$ cat src/rtl/slow_multiplication.sv
// rtl/slow_multiplication.sv - sequential unsigned shift-and-add multiplier, one partial product per clock
module slow_multiplication #(
    parameter int WIDTH = 4
) (
    input  logic                 clk,
    input  logic                 rst,
    input  logic                 start,
    input  logic [WIDTH-1:0]     A,
    input  logic [WIDTH-1:0]     B,
    output logic                 busy,
    output logic                 valid,
    output logic [2*WIDTH-1:0]   product
);

    localparam int CW = $clog2(WIDTH) + 1;

    typedef enum logic {IDLE, RUN} state_t;

    state_t             state;
    logic [WIDTH-1:0]   m;
    logic [2*WIDTH-1:0] p;
    logic [CW-1:0]      count;
    logic [WIDTH:0]     sum;
    logic               c;

    always_comb begin
        sum = {1'b0, p[2*WIDTH-1:WIDTH]} + {1'b0, m & {WIDTH{p[0]}}};
        c   = sum[WIDTH];
    end

    assign product = p;

    // The add's carry becomes the new MSB after the shift, so no product bit is lost.
    always_ff @(posedge clk or posedge rst) begin
        if (rst) begin
            state <= IDLE;
            m     <= '0;
            p     <= '0;
            count <= '0;
            busy  <= 1'b0;
            valid <= 1'b0;
        end else begin
            case (state)
                IDLE: begin
                    valid <= 1'b0;
                    if (start) begin
                        m     <= A;
                        p     <= {{WIDTH{1'b0}}, B};
                        count <= '0;
                        busy  <= 1'b1;
                        state <= RUN;
                    end
                end
                RUN: begin
                    p     <= {c, sum[WIDTH-1:0], p[WIDTH-1:1]};
                    count <= count + 1'b1;
                    if (count == CW'(WIDTH - 1)) begin
                        state <= IDLE;
                        busy  <= 1'b0;
                        valid <= 1'b1;
                    end
                end
                default: state <= IDLE;
            endcase
        end
    end

endmodule
$ cat config.mk
export PLATFORM = asap7
export DESIGN_NAME = slow_multiplication
export DESIGN_NICKNAME = d
export VERILOG_FILES = /design/src/rtl/slow_multiplication.sv
export SDC_FILE = /design/constraint.sdc
export NUM_CORES = 1
export LEC_CHECK = 0
export BUFFER_PORTS_ARGS = -buffer_cell BUFx2_ASAP7_75t_R
export CAP_MARGIN = 20
export CORE_UTILIZATION = 50
export CORNER = WC
export CTS_BUF_LIST = BUFx8_ASAP7_75t_R
export CTS_CLUSTER_SIZE = 12
export DETAILED_ROUTE_END_ITERATION = 10
export PLACE_DENSITY = 0.74
export SYNTH_ARGS = -nofsm -noshare
export SYNTH_HDL_FRONTEND = slang
export SYNTH_SLANG_ARGS = --single-unit
$ cat constraint.sdc
# times in ps, capacitances in fF
create_clock -name clk -period 435 [get_ports clk]
set_input_delay 108.75 -clock clk [delete_from_list [all_inputs] [get_ports clk]]
set_output_delay 108.75 -clock clk [all_outputs]
set_load 2 [all_outputs]
======== Word-level counts from Yosys, hierarchy flattened ========
Cells that the tools add are included.
word-level totals
  flip-flop bits (word level) ............. 18
  word-level logic and storage cells ...... 27
operators by class
  add/subtract/negate cells ............... 2
  eq/ne operators ......................... 3
  multiplexer cells ....................... 12
  bitwise operators ....................... 2
  reductions and logical operators ........ 2
operator list
  cell                                                                   number
  8-bit case mux with 2 select lines                                     1
  8-bit 2-to-1 mux                                                       1
  1-bit case mux with 2 select lines                                     3
  3-bit case mux with 2 select lines                                     1
  4-bit by 4-bit adder with 5-bit output                                 1
  1-bit 2-to-1 mux                                                       5
  4-bit AND                                                              1
  2-bit AND reduction                                                    2
  3-bit by 1-bit adder with 3-bit output, second input constant          1
  3-bit by 2-bit equality test with 1-bit output, second input constant  1
  3-bit 2-to-1 mux                                                       1
  2-bit by 1-bit != test with 1-bit output, second input constant        1
  2-bit != test, second input constant                                   1
  1-bit NOT                                                              1

======== Longest topological paths before layout ========
Gate-level depths: netlist (run 1).
  depth after elaboration ................. 3
  depth in mapped cells ................... 6
  depth with buffers taken out ............ 5

======== Least setup slack after synthesis (run 1) ========
Ideal clock, no wire load.
  path kind ............................... reg-to-reg
  start ................................... reg p[0] (netlist: product[0])
  end ..................................... reg p[5] (netlist: product[5])
  setup time .............................. 34.5 ps
  arrival time ............................ 372.6 ps
  data required time ...................... 400.5 ps
  path slack .............................. 27.8 ps
  stages on the path, launching flop included .. 7
  path buffers ............................ 1
  path through ............................ DFFASRHQNx1 > BUFx6f > OR3x1 > FAx1 > XNOR2x2 > XNOR2x2 > AO21x1
on the way
  cells in the longest elaborated chain, start to end .. 3
ends and longest elaborated chain
  what                                    line  text
  start, declared                         21    logic [2*WIDTH-1:0] p;
  start signal, assigned                  48    p <= {{WIDTH{1'b0}}, B};
  start signal, assigned                  55    p <= {c, sum[WIDTH-1:0], p[WIDTH-1:1]};
  4-bit AND                               27    sum = {1'b0, p[2*WIDTH-1:WIDTH]} + {1'b0, m & {WIDTH{p[0]}}};
  4-bit by 4-bit adder with 5-bit output  27
  8-bit case mux with 2 select lines      43    case (state)
No other way between the ends.
A chain may end at the register's enable or synchronous reset.

======== Final worst setup path (run 1) ========
  start ................................... reg p[0] (netlist: product[0])
  end ..................................... out product[0]
RTL lines
  what           line  text
  end, declared  12    output logic [2*WIDTH-1:0] product
No word-level cell between the ends.

==> run metrics, run 1 <==
Synth area leaders DFFASRHQNx1 44%, NAND2x1 5.7%, OA21x2 5.3%; Critical Path RT about 330 ps; TritonRoute pass-1 iters 2; I/O Pins 21; Total Power about 0.26 mW; DP Area between 15 and 20 µm²; crit path DAT approximately 280 ps; Top Metal Used M5; DR vias/cell 5.72; largest net degree at the start of global routing 19; post-synth top area share 0.445; Adder-Cell Fraction of Synth Area 0.0133; vias post-DR roughly 1100; ys async rst share 1.00; Slew headroom 0.262; post-synthesis compound-gate area fraction 0.232; M3 Wirelength 129 µm; clk slew on worst S/H paths between 20 and 25 ps; post-synthesis sequential area ratio 0.445; Die W 7.54 µm; initial cell density of the core 0.516; PortBufs 20; simple-gate portion of the synthesized area 0.184; Final Max Slew Viols 0; Post-CTS Hold Buffers 0; die area about 57 µm²; Yosys cell types 24; CTS buffer count 3; Ys Warns 1; total global routing overflow 0; RSZ-0062 raised after global routing no; Core Region about 30 µm²; filler instances 180; drt wl/cell approximately 1.4 µm; CP Class reg2out; final setup margin 45.7 ps; die height 7.54 µm; layout overhead on the synthesized area 24.5%; row cnt 20; Final ANT Viol Nets 0; status complete, no violations; Slew @ Worst Pin about 240 ps; dpl cells about 180; DRC errors left 0; RD Place Congestion between 0.4 and 0.5; dpl ws 51.3 ps; M4 wire len ~27 µm; clock skew between 2 and 2.5 ps; Min Hold Slack about 80 ps; Synth Register Bits 18; fin cells approximately 190; period utilization 0.895; clk sinks 18; layout cell share with drive strength beyond 1 0.365; M2 wire length roughly 100 µm; P per Cell Area about 14000 nW/µm²; main combinational cell family by area after synthesis compound AO/OA/AOI/OAI gates; Main synth FF type DFFASRHQNx1; # Post-CTS Setup Buffers 0; ANT cells 0; CP Launch Type register; Clk Latency, worst-skew pair 62 ps; Clock H-tree levels 1; dpl hpwl between 200 and 250 µm; vias in the first global route around 1100; Finished Cell Area around 19 µm²; worst IR drop on VDD between 0.007 and 0.008 V; CTS resizes 0; GRT Total Usage 0.0620; minimum clock period after layout between 300 and 400 ps; CP Max Fanout 7; final hold violation count 0; setup TNS 0 ps; clk buf depth 2; global-route wire length before repair about 460 µm; syn avg cell area 0.142 µm²; fmax 2570 MHz; leakage about 170 nW; Synth Instances ~110; final setup fails 0; final core occ 0.642; worst hold path type in2reg; CTS Root Cell BUFx8; dominant cell type by area after synthesis DFFASRHQNx1; CP endpoint kind output pin; xor and xnor fraction of the mapped netlist area 0.0314; cell area after synthesis between 15 and 20 µm²; max-cap violations 0; CTS tree done; final net count 161; Initial DRC Count 43; final WL roughly 270 µm
power breakdown:
group | switching, mW | internal, mW | total [mW]
combinational | 0.0591 | 0.0782 | 0.137
sequential | 0.0218 | 0.0686 | 0.0905
clock | 0.0124 | 0.0243 | 0.0367
total | 0.0933 | 0.171 | 0.265
worst paths after layout:
path / start / end / slack, ps / cells past startpoint
hold reg to reg: product[3]$_DFFE_PP0P_ / product[2]$_DFFE_PP0P_ / 82 / 1
max in group asynchronous: rst / product[1]$_DFFE_PP0P_ / 285 / 2
setup / recovery: product[0]$_DFFE_PP0P_ / product[0] / 46 / 3
min in group asynchronous: rst / count[0]$_DFFE_PP0P_ / 108 / 2
hold / removal: A[0] / m[0]$_DFFE_PP0P_ / 80 / 2
setup reg to reg: product[0]$_DFFE_PP0P_ / product[5]$_DFFE_PP0P_ / 53 / 5
layer usage:
| metal | track usage | up-vias |
|---|---|---|
| M1 | - | 419 |
| M2 | 0.142 | 585 |
| M3 | 0.116 | 58 |
| M4 | 0.0208 | 14 |
| M5 | 0.0272 | 0 |
| M6 | 0 | 0 |
| M7 | 0 | - |
state kept, by name, indices dropped and copies added (netlist names):
signal and flops:
state 1, product 8, count 3, valid 1
busy 1, m 4
cells in the final DEF, fill, tap and decap left out, types with 4 or more instances in the layout:
cell type | Yosys | layout
BUFx2 | 3 | 26
DFFASRHQNx1 | 18 | 18
TIEHIx1 | 1 | 18
INVx1 | 15 | 15
NAND2x1 | 10 | 10
OA21x2 | 8 | 8
OR3x1 | 7 | 7
OAI21x1 | 5 | 5
AO21x1 | 5 | 5
AOI21x1 | 4 | 4
AND2x2 | 4 | 4
AND3x1 | 4 | 4
OA211x2 | 4 | 4
BUFx8 | 0 | 4
cells in the mapped netlist, drive strengths merged, types with 2 or more instances:
master and instances:
DFFASRHQN 18, OR2 3, AND3 4, AOI21 4, XNOR2 3, OA21 8, BUF 7, OR3 7
INV 15, OAI21 5, NAND2 10, NOR2 2, AO21 5, OA211 4, AND2 4, AO32 3
critical path: stages, from the launching register on:
cell and delay [ps]:
DFFASRHQNx1 105, BUFx2 56, INVx1 22, BUFx2 34
logic make-up (layout without fill, tap and decap cells):
family / Yosys count / in the layout
AO/OA/AOI/OAI: 32 / 32
XOR/XNOR: 3 / 3
adder cells (fa/ha/maj): 1 / 1
buffers and inverters: 22 / 45
flip-flops: 18 / 18
other: 1 / 18
AND/OR/NAND/NOR: 31 / 31
cell type report:
cell class / instances / area, µm² / share of cell area
well taps: 40 / 1.17 / 0.0611
repair buffers: 26 / 1.90 / 0.0992
flip-flops and latches: 18 / 6.82 / 0.357
tie cells: 18 / 0.787 / 0.0412
clock buffers: 4 / 0.700 / 0.0366
inverters: 15 / 0.656 / 0.0344
multi-input cells: 67 / 7.07 / 0.370
No activity file was read; power rests on OpenSTA's default activity.
==> run 2, diff against run 1 <==
Settings changed: CORE_UTILIZATION 50 to 57, PLACE_DENSITY 0.74 to 0.9.
==> run 2 against run 1 <==
  * Clock skew decreased by 0.14 ps
  * Count of clock-buffer cells in the layout decreased by 1
  * Total power shrank 3.1%
  * Register-to-register slack lost 15 ps
  * Sequential share of layout area increased by 0.70 points
  * Critical path type unchanged
==> run metrics, run 2 (synthesis gave the netlist of run 1 again) <==
TritonRoute pass-1 iters 2 (unchanged); final setup fails 0 (unchanged); CTS buffer count 3 (unchanged); DRC errors left 0 (unchanged); I/O Pins 21 (unchanged); minimum clock period after layout 404 ps (was 389 ps); Hold Path End m[0]$_DFFE_PP0P_ (unchanged); R2R depth 5 (unchanged); largest net degree at the start of global routing 19 (unchanged); max FFs per register 8 (unchanged); vias post-DR 1105 (was 1076); Min Hold Slack 80.6 ps (was 80.4 ps); Finished Cell Area 18.7 µm² (was 19.1 µm²); leakage 164 nW (was 168 nW); CP endpoint kind output pin (unchanged); P per Cell Area 13700 nW/µm² (was 13900 nW/µm²); Post-CTS Hold Buffers 0 (unchanged); dpl cells 179 (was 184); hold-critical path depth 2 (unchanged); reg-to-reg slack, setup 38 ps (was 53 ps); Hold Crit Start A[0] (unchanged); Core Region 24.9 µm² (was 29.7 µm²); DP Area 18.2 µm² (was 18.4 µm²); Multi-input gate area 7.07 µm² (unchanged); Slew headroom 0.277 (was 0.262); CP Max Fanout 8 (was 7); die area 51.7 µm² (was 56.8 µm²); die height 7.19 µm (was 7.54 µm); layout cell share with drive strength beyond 1 0.356 (was 0.365); most frequent cells in the layout 25 x BUFx2, 18 x DFFASRHQNx1, 18 x TIEHIx1, 15 x INVx1, 10 x NAND2x1 (was 26 x BUFx2, 18 x DFFASRHQNx1, 18 x TIEHIx1, 15 x INVx1, 10 x NAND2x1); GRT Total Usage 0.0691 (was 0.0620); final WL 258 µm (was 272 µm); Total Power 0.256 mW (was 0.265 mW); Buffers & Inverters on Critical Path 3 (unchanged); PortBufs 20 (unchanged); Clock H-tree levels 1 (unchanged); Initial DRC Count 38 (was 43); DR vias/cell 6.07 (was 5.72); ANT cells 0 (unchanged); initial cell density of the core 0.615 (was 0.516); crit path DAT 295 ps (was 281 ps); dpl hpwl 196 µm (was 202 µm); CTS Root Cell BUFx8 (unchanged); setup TNS 0 ps (unchanged); clock skew 1.92 ps (was 2.06 ps); worst IR drop on VDD 0.00600 V (was 0.00706 V); total global routing overflow 0 (unchanged); filler instances 124 (was 180); max-cap violations 0 (unchanged); Final ANT Viol Nets 0 (unchanged); CP Class reg2out (unchanged); Slowest cell on crit path DFFASRHQNx1 (unchanged); final hold violation count 0 (unchanged); row cnt 18 (was 20); Critical Path RT 326 ps (about the same); Clk Latency, worst-skew pair 62 ps (about the same); Final Max Slew Viols 0 (unchanged); RD Place Congestion 0.485 (was 0.489); cell chain of the critical path BUFx2 -> INVx1 -> BUFx2 (unchanged); CTS resizes 0 (unchanged); final setup margin 31.1 ps (was 45.7 ps); sequential cell area 6.82 µm² (unchanged); # Post-CTS Setup Buffers 0 (unchanged); Slew @ Worst Pin 231 ps (was 236 ps); RSZ-0062 raised after global routing no (unchanged); most used cell, CP BUFx2 (unchanged); fin cells 182 (was 188); commonest non-fill, non-tap cell in the layout BUFx2 (unchanged); dpl ws 36.1 ps (was 51.3 ps); clk buf depth 2 (unchanged); final net count 160 (was 161); layout overhead on the synthesized area 22.1% (was 24.5%); reg-to-reg critical path startpoint product[0]$_DFFE_PP0P_ (unchanged); CTS tree done (unchanged); R2R Path End product[5]$_DFFE_PP0P_ (unchanged); clk slew on worst S/H paths 20 ps (was 21 ps); status complete, no violations (unchanged); final core occ 0.751 (was 0.642); Largest delay share family, worst path buffers and inverters (unchanged); drt wl/cell 1.42 µm (was 1.45 µm); vias in the first global route 1061 (was 1051); crit-path max cell delay 114 ps (was 105 ps); Die W 7.19 µm (was 7.54 µm); worst hold path type in2reg (unchanged); stages on the worst setup path 3 (unchanged); fmax 2480 MHz (was 2570 MHz); global-route wire length before repair 459 µm (unchanged); clk sinks 18 (unchanged); period utilization 0.928 (was 0.895); CP Launch Type register (unchanged)
run 2: cell types whose count changed in the layout (fill, tap and decap cells not counted):
cell	before	now
BUFx8	4	3
BUFx2	26	25
run 2: layer usage:
layer	part of all wire	wire length, µm	track usage
M2	0.34	89	0.149
M3	0.50	129	0.141
M4	0.11	29	0.0221
M5	0.039	10	0.0260
M6	0	0	0
M7	0	0	0
run 2: layout make-up:
type / instances / area share
multi-input cells: 67 / 0.377
flip-flops and latches: 18 / 0.364
repair buffers: 25 / 0.0973
well taps: 36 / 0.0560
tie cells: 18 / 0.0420
inverters: 15 / 0.0350
clock buffers: 3 / 0.0280
run 2: worst max path at each step:
| stage | start | end |
|---|---|---|
| 3_3_place_gp | product[0]$_DFFE_PP0P_ | product[5]$_DFFE_PP0P_ |
| 2_1_floorplan | product[0]$_DFFE_PP0P_ | product[5]$_DFFE_PP0P_ |
| 4_1_cts | product[0]$_DFFE_PP0P_ | product[0] |
| 5_1_grt | product[0]$_DFFE_PP0P_ | product[0] |
| 3_5_place_dp | product[0]$_DFFE_PP0P_ | product[5]$_DFFE_PP0P_ |
| 6_report | product[0]$_DFFE_PP0P_ | product[0] |
run 2: power breakdown:
part / total, mW / switching, mW / internal [mW]
registers: 0.0915 / 0.0229 / 0.0686
logic: 0.135 / 0.0574 / 0.0774
clock network: 0.0301 / 0.0117 / 0.0184
==> run 3, diff against run 2 <==
Settings changed: CORE_UTILIZATION 57 to 39, PLACE_DENSITY 0.9 to 0.69.
==> run 3 against run 2 <==
  * Setup slack improved by 9.2 ps
  * Combinational power barely moved
  * Final cell count increased by 4.9%
==> run metrics, run 3 (synthesis gave the netlist of run 1 again) <==
status complete, no violations (unchanged); setup TNS 0 ps (unchanged); Final ANT Viol Nets 0 (unchanged); Clock H-tree levels 1 (unchanged); Critical Path RT 326 ps (about the same); CP Launch Type register (unchanged); worst hold path type in2reg (unchanged); max FFs per register 8 (unchanged); total global routing overflow 0 (unchanged); # Post-CTS Setup Buffers 0 (unchanged); worst IR drop on VDD 0.00328 V (was 0.00600 V); clk sinks 18 (unchanged); CTS Root Cell BUFx8 (unchanged); vias in the first global route 1028 (was 1061); filler instances 202 (was 124); commonest non-fill, non-tap cell in the layout BUFx2 (unchanged); ANT cells 0 (unchanged); CP Class reg2out (unchanged); reg-to-reg critical path startpoint product[0]$_DFFE_PP0P_ (unchanged); row cnt 22 (was 18); drt wl/cell 1.41 µm (was 1.42 µm); Slew @ Worst Pin 240 ps (was 231 ps); TritonRoute pass-1 iters 2 (unchanged); GRT Total Usage 0.0518 (was 0.0691); sequential cell area 6.82 µm² (unchanged); final WL 269 µm (was 258 µm); minimum clock period after layout 395 ps (was 404 ps); I/O Pins 21 (unchanged); CP Max Fanout 10 (was 8); Core Region 36.9 µm² (was 24.9 µm²); initial cell density of the core 0.416 (was 0.615); Die W 8.27 µm (was 7.19 µm); Initial DRC Count 22 (was 38); DR vias/cell 5.62 (was 6.07); final hold violation count 0 (unchanged); final setup fails 0 (unchanged); Hold Crit Start A[1] (was A[0]); Post-CTS Hold Buffers 0 (unchanged); largest net degree at the start of global routing 19 (unchanged); RD Place Congestion 0.493 (was 0.485); Largest delay share family, worst path buffers and inverters (unchanged); CP endpoint kind output pin (unchanged); final core occ 0.519 (was 0.751); most used cell, CP BUFx2 (unchanged); Buffers & Inverters on Critical Path 3 (unchanged); CTS resizes 0 (unchanged); R2R depth 5 (unchanged); RSZ-0062 raised after global routing no (unchanged); hold-critical path depth 2 (unchanged); Hold Path End m[1]$_DFFE_PP0P_ (was m[0]$_DFFE_PP0P_); die area 68.4 µm² (was 51.7 µm²); layout cell share with drive strength beyond 1 0.361 (was 0.356); DRC errors left 0 (unchanged); M4 wire len 26 µm (was 29 µm); fmax 2530 MHz (was 2480 MHz); CTS tree done (unchanged); clock skew 2.49 ps (was 1.92 ps); Final Max Slew Viols 0 (unchanged); period utilization 0.907 (was 0.928); die height 8.27 µm (was 7.19 µm); M3 Wirelength 127 µm (was 129 µm); final net count 160 (unchanged); CTS buffer count 3 (unchanged); Slew headroom 0.250 (was 0.277); Slowest cell on crit path DFFASRHQNx1 (unchanged); P per Cell Area 13700 nW/µm² (about the same); dpl hpwl 204 µm (was 196 µm); clk slew on worst S/H paths 22 ps (was 20 ps); R2R Path End product[5]$_DFFE_PP0P_ (unchanged); cell chain of the critical path BUFx2 -> INVx1 -> BUFx2 (unchanged); clk buf depth 2 (unchanged); max-cap violations 0 (unchanged); crit-path max cell delay 102 ps (was 114 ps); M2 wire length 102 µm (was 89 µm); Multi-input gate area 7.07 µm² (unchanged); leakage 167 nW (was 164 nW); most frequent cells in the layout 25 x BUFx2, 18 x DFFASRHQNx1, 18 x TIEHIx1, 15 x INVx1, 10 x NAND2x1 (unchanged); vias post-DR 1074 (was 1105); layout overhead on the synthesized area 24.8% (was 22.1%); reg-to-reg slack, setup 55 ps (was 38 ps); Clk Latency, worst-skew pair 63 ps (was 62 ps); PortBufs 20 (unchanged); global-route wire length before repair 438 µm (was 459 µm); crit path DAT 286 ps (was 295 ps)
[run 3: power by group]
group          internal (mW)  total, mW  switching (mW)
logic                 0.0774      0.137          0.0592
registers             0.0686     0.0896          0.0210
clock network         0.0243     0.0367          0.0123
total                  0.170      0.263          0.0924
[run 3: per-stage QoR]
stage	std cells	hold WS, ps	power, mW	setup slack (ps)	cell area, µm²
floorplan	125	79.2	0.208	27.8	16.1
global placement	187	81.3	0.224	62.6	18.4
detailed placement	187	81.1	0.227	53.3	18.4
CTS	191	79.8	0.264	40.1	19.1
global route	191	79.2	0.272	33.2	19.1
finish	191	79.5	0.263	40.3	19.1
[run 3: cell type report]
class                           count  share of cell area
Sequential cell                    18               0.356
Tap cell                           44              0.0670
Timing Repair Buffer               25              0.0952
Multi-Input combinational cell     67               0.369
Inverter                           15              0.0343
Tie cell                           18              0.0411
Clock buffer                        4              0.0366
[run 3: how the worst max path moves through the flow]
| stage | startpoint | endpoint | slack, ps | cells past startpoint |
|---|---|---|---|---|
| detailed placement | product[0]$_DFFE_PP0P_ | product[5]$_DFFE_PP0P_ | 53 | 5 |
| floorplan | product[0]$_DFFE_PP0P_ | product[5]$_DFFE_PP0P_ | 28 | 6 |
| finish | product[0]$_DFFE_PP0P_ | product[0] | 40 | 3 |
| global placement | product[0]$_DFFE_PP0P_ | product[5]$_DFFE_PP0P_ | 63 | 5 |
| CTS | product[0]$_DFFE_PP0P_ | product[0] | 40 | 3 |
| global route | product[0]$_DFFE_PP0P_ | product[0] | 33 | 3 |
[run 3: routing by layer]
layer | vias up | track usage | part of all wire
M1 | 417 | - | -
M2 | 586 | 0.111 | 0.38
M3 | 56 | 0.0989 | 0.47
M4 | 15 | 0.0178 | 0.097
M5 | 0 | 0.0271 | 0.048
M6 | 0 | 0 | 0
M7 | - | 0 | 0
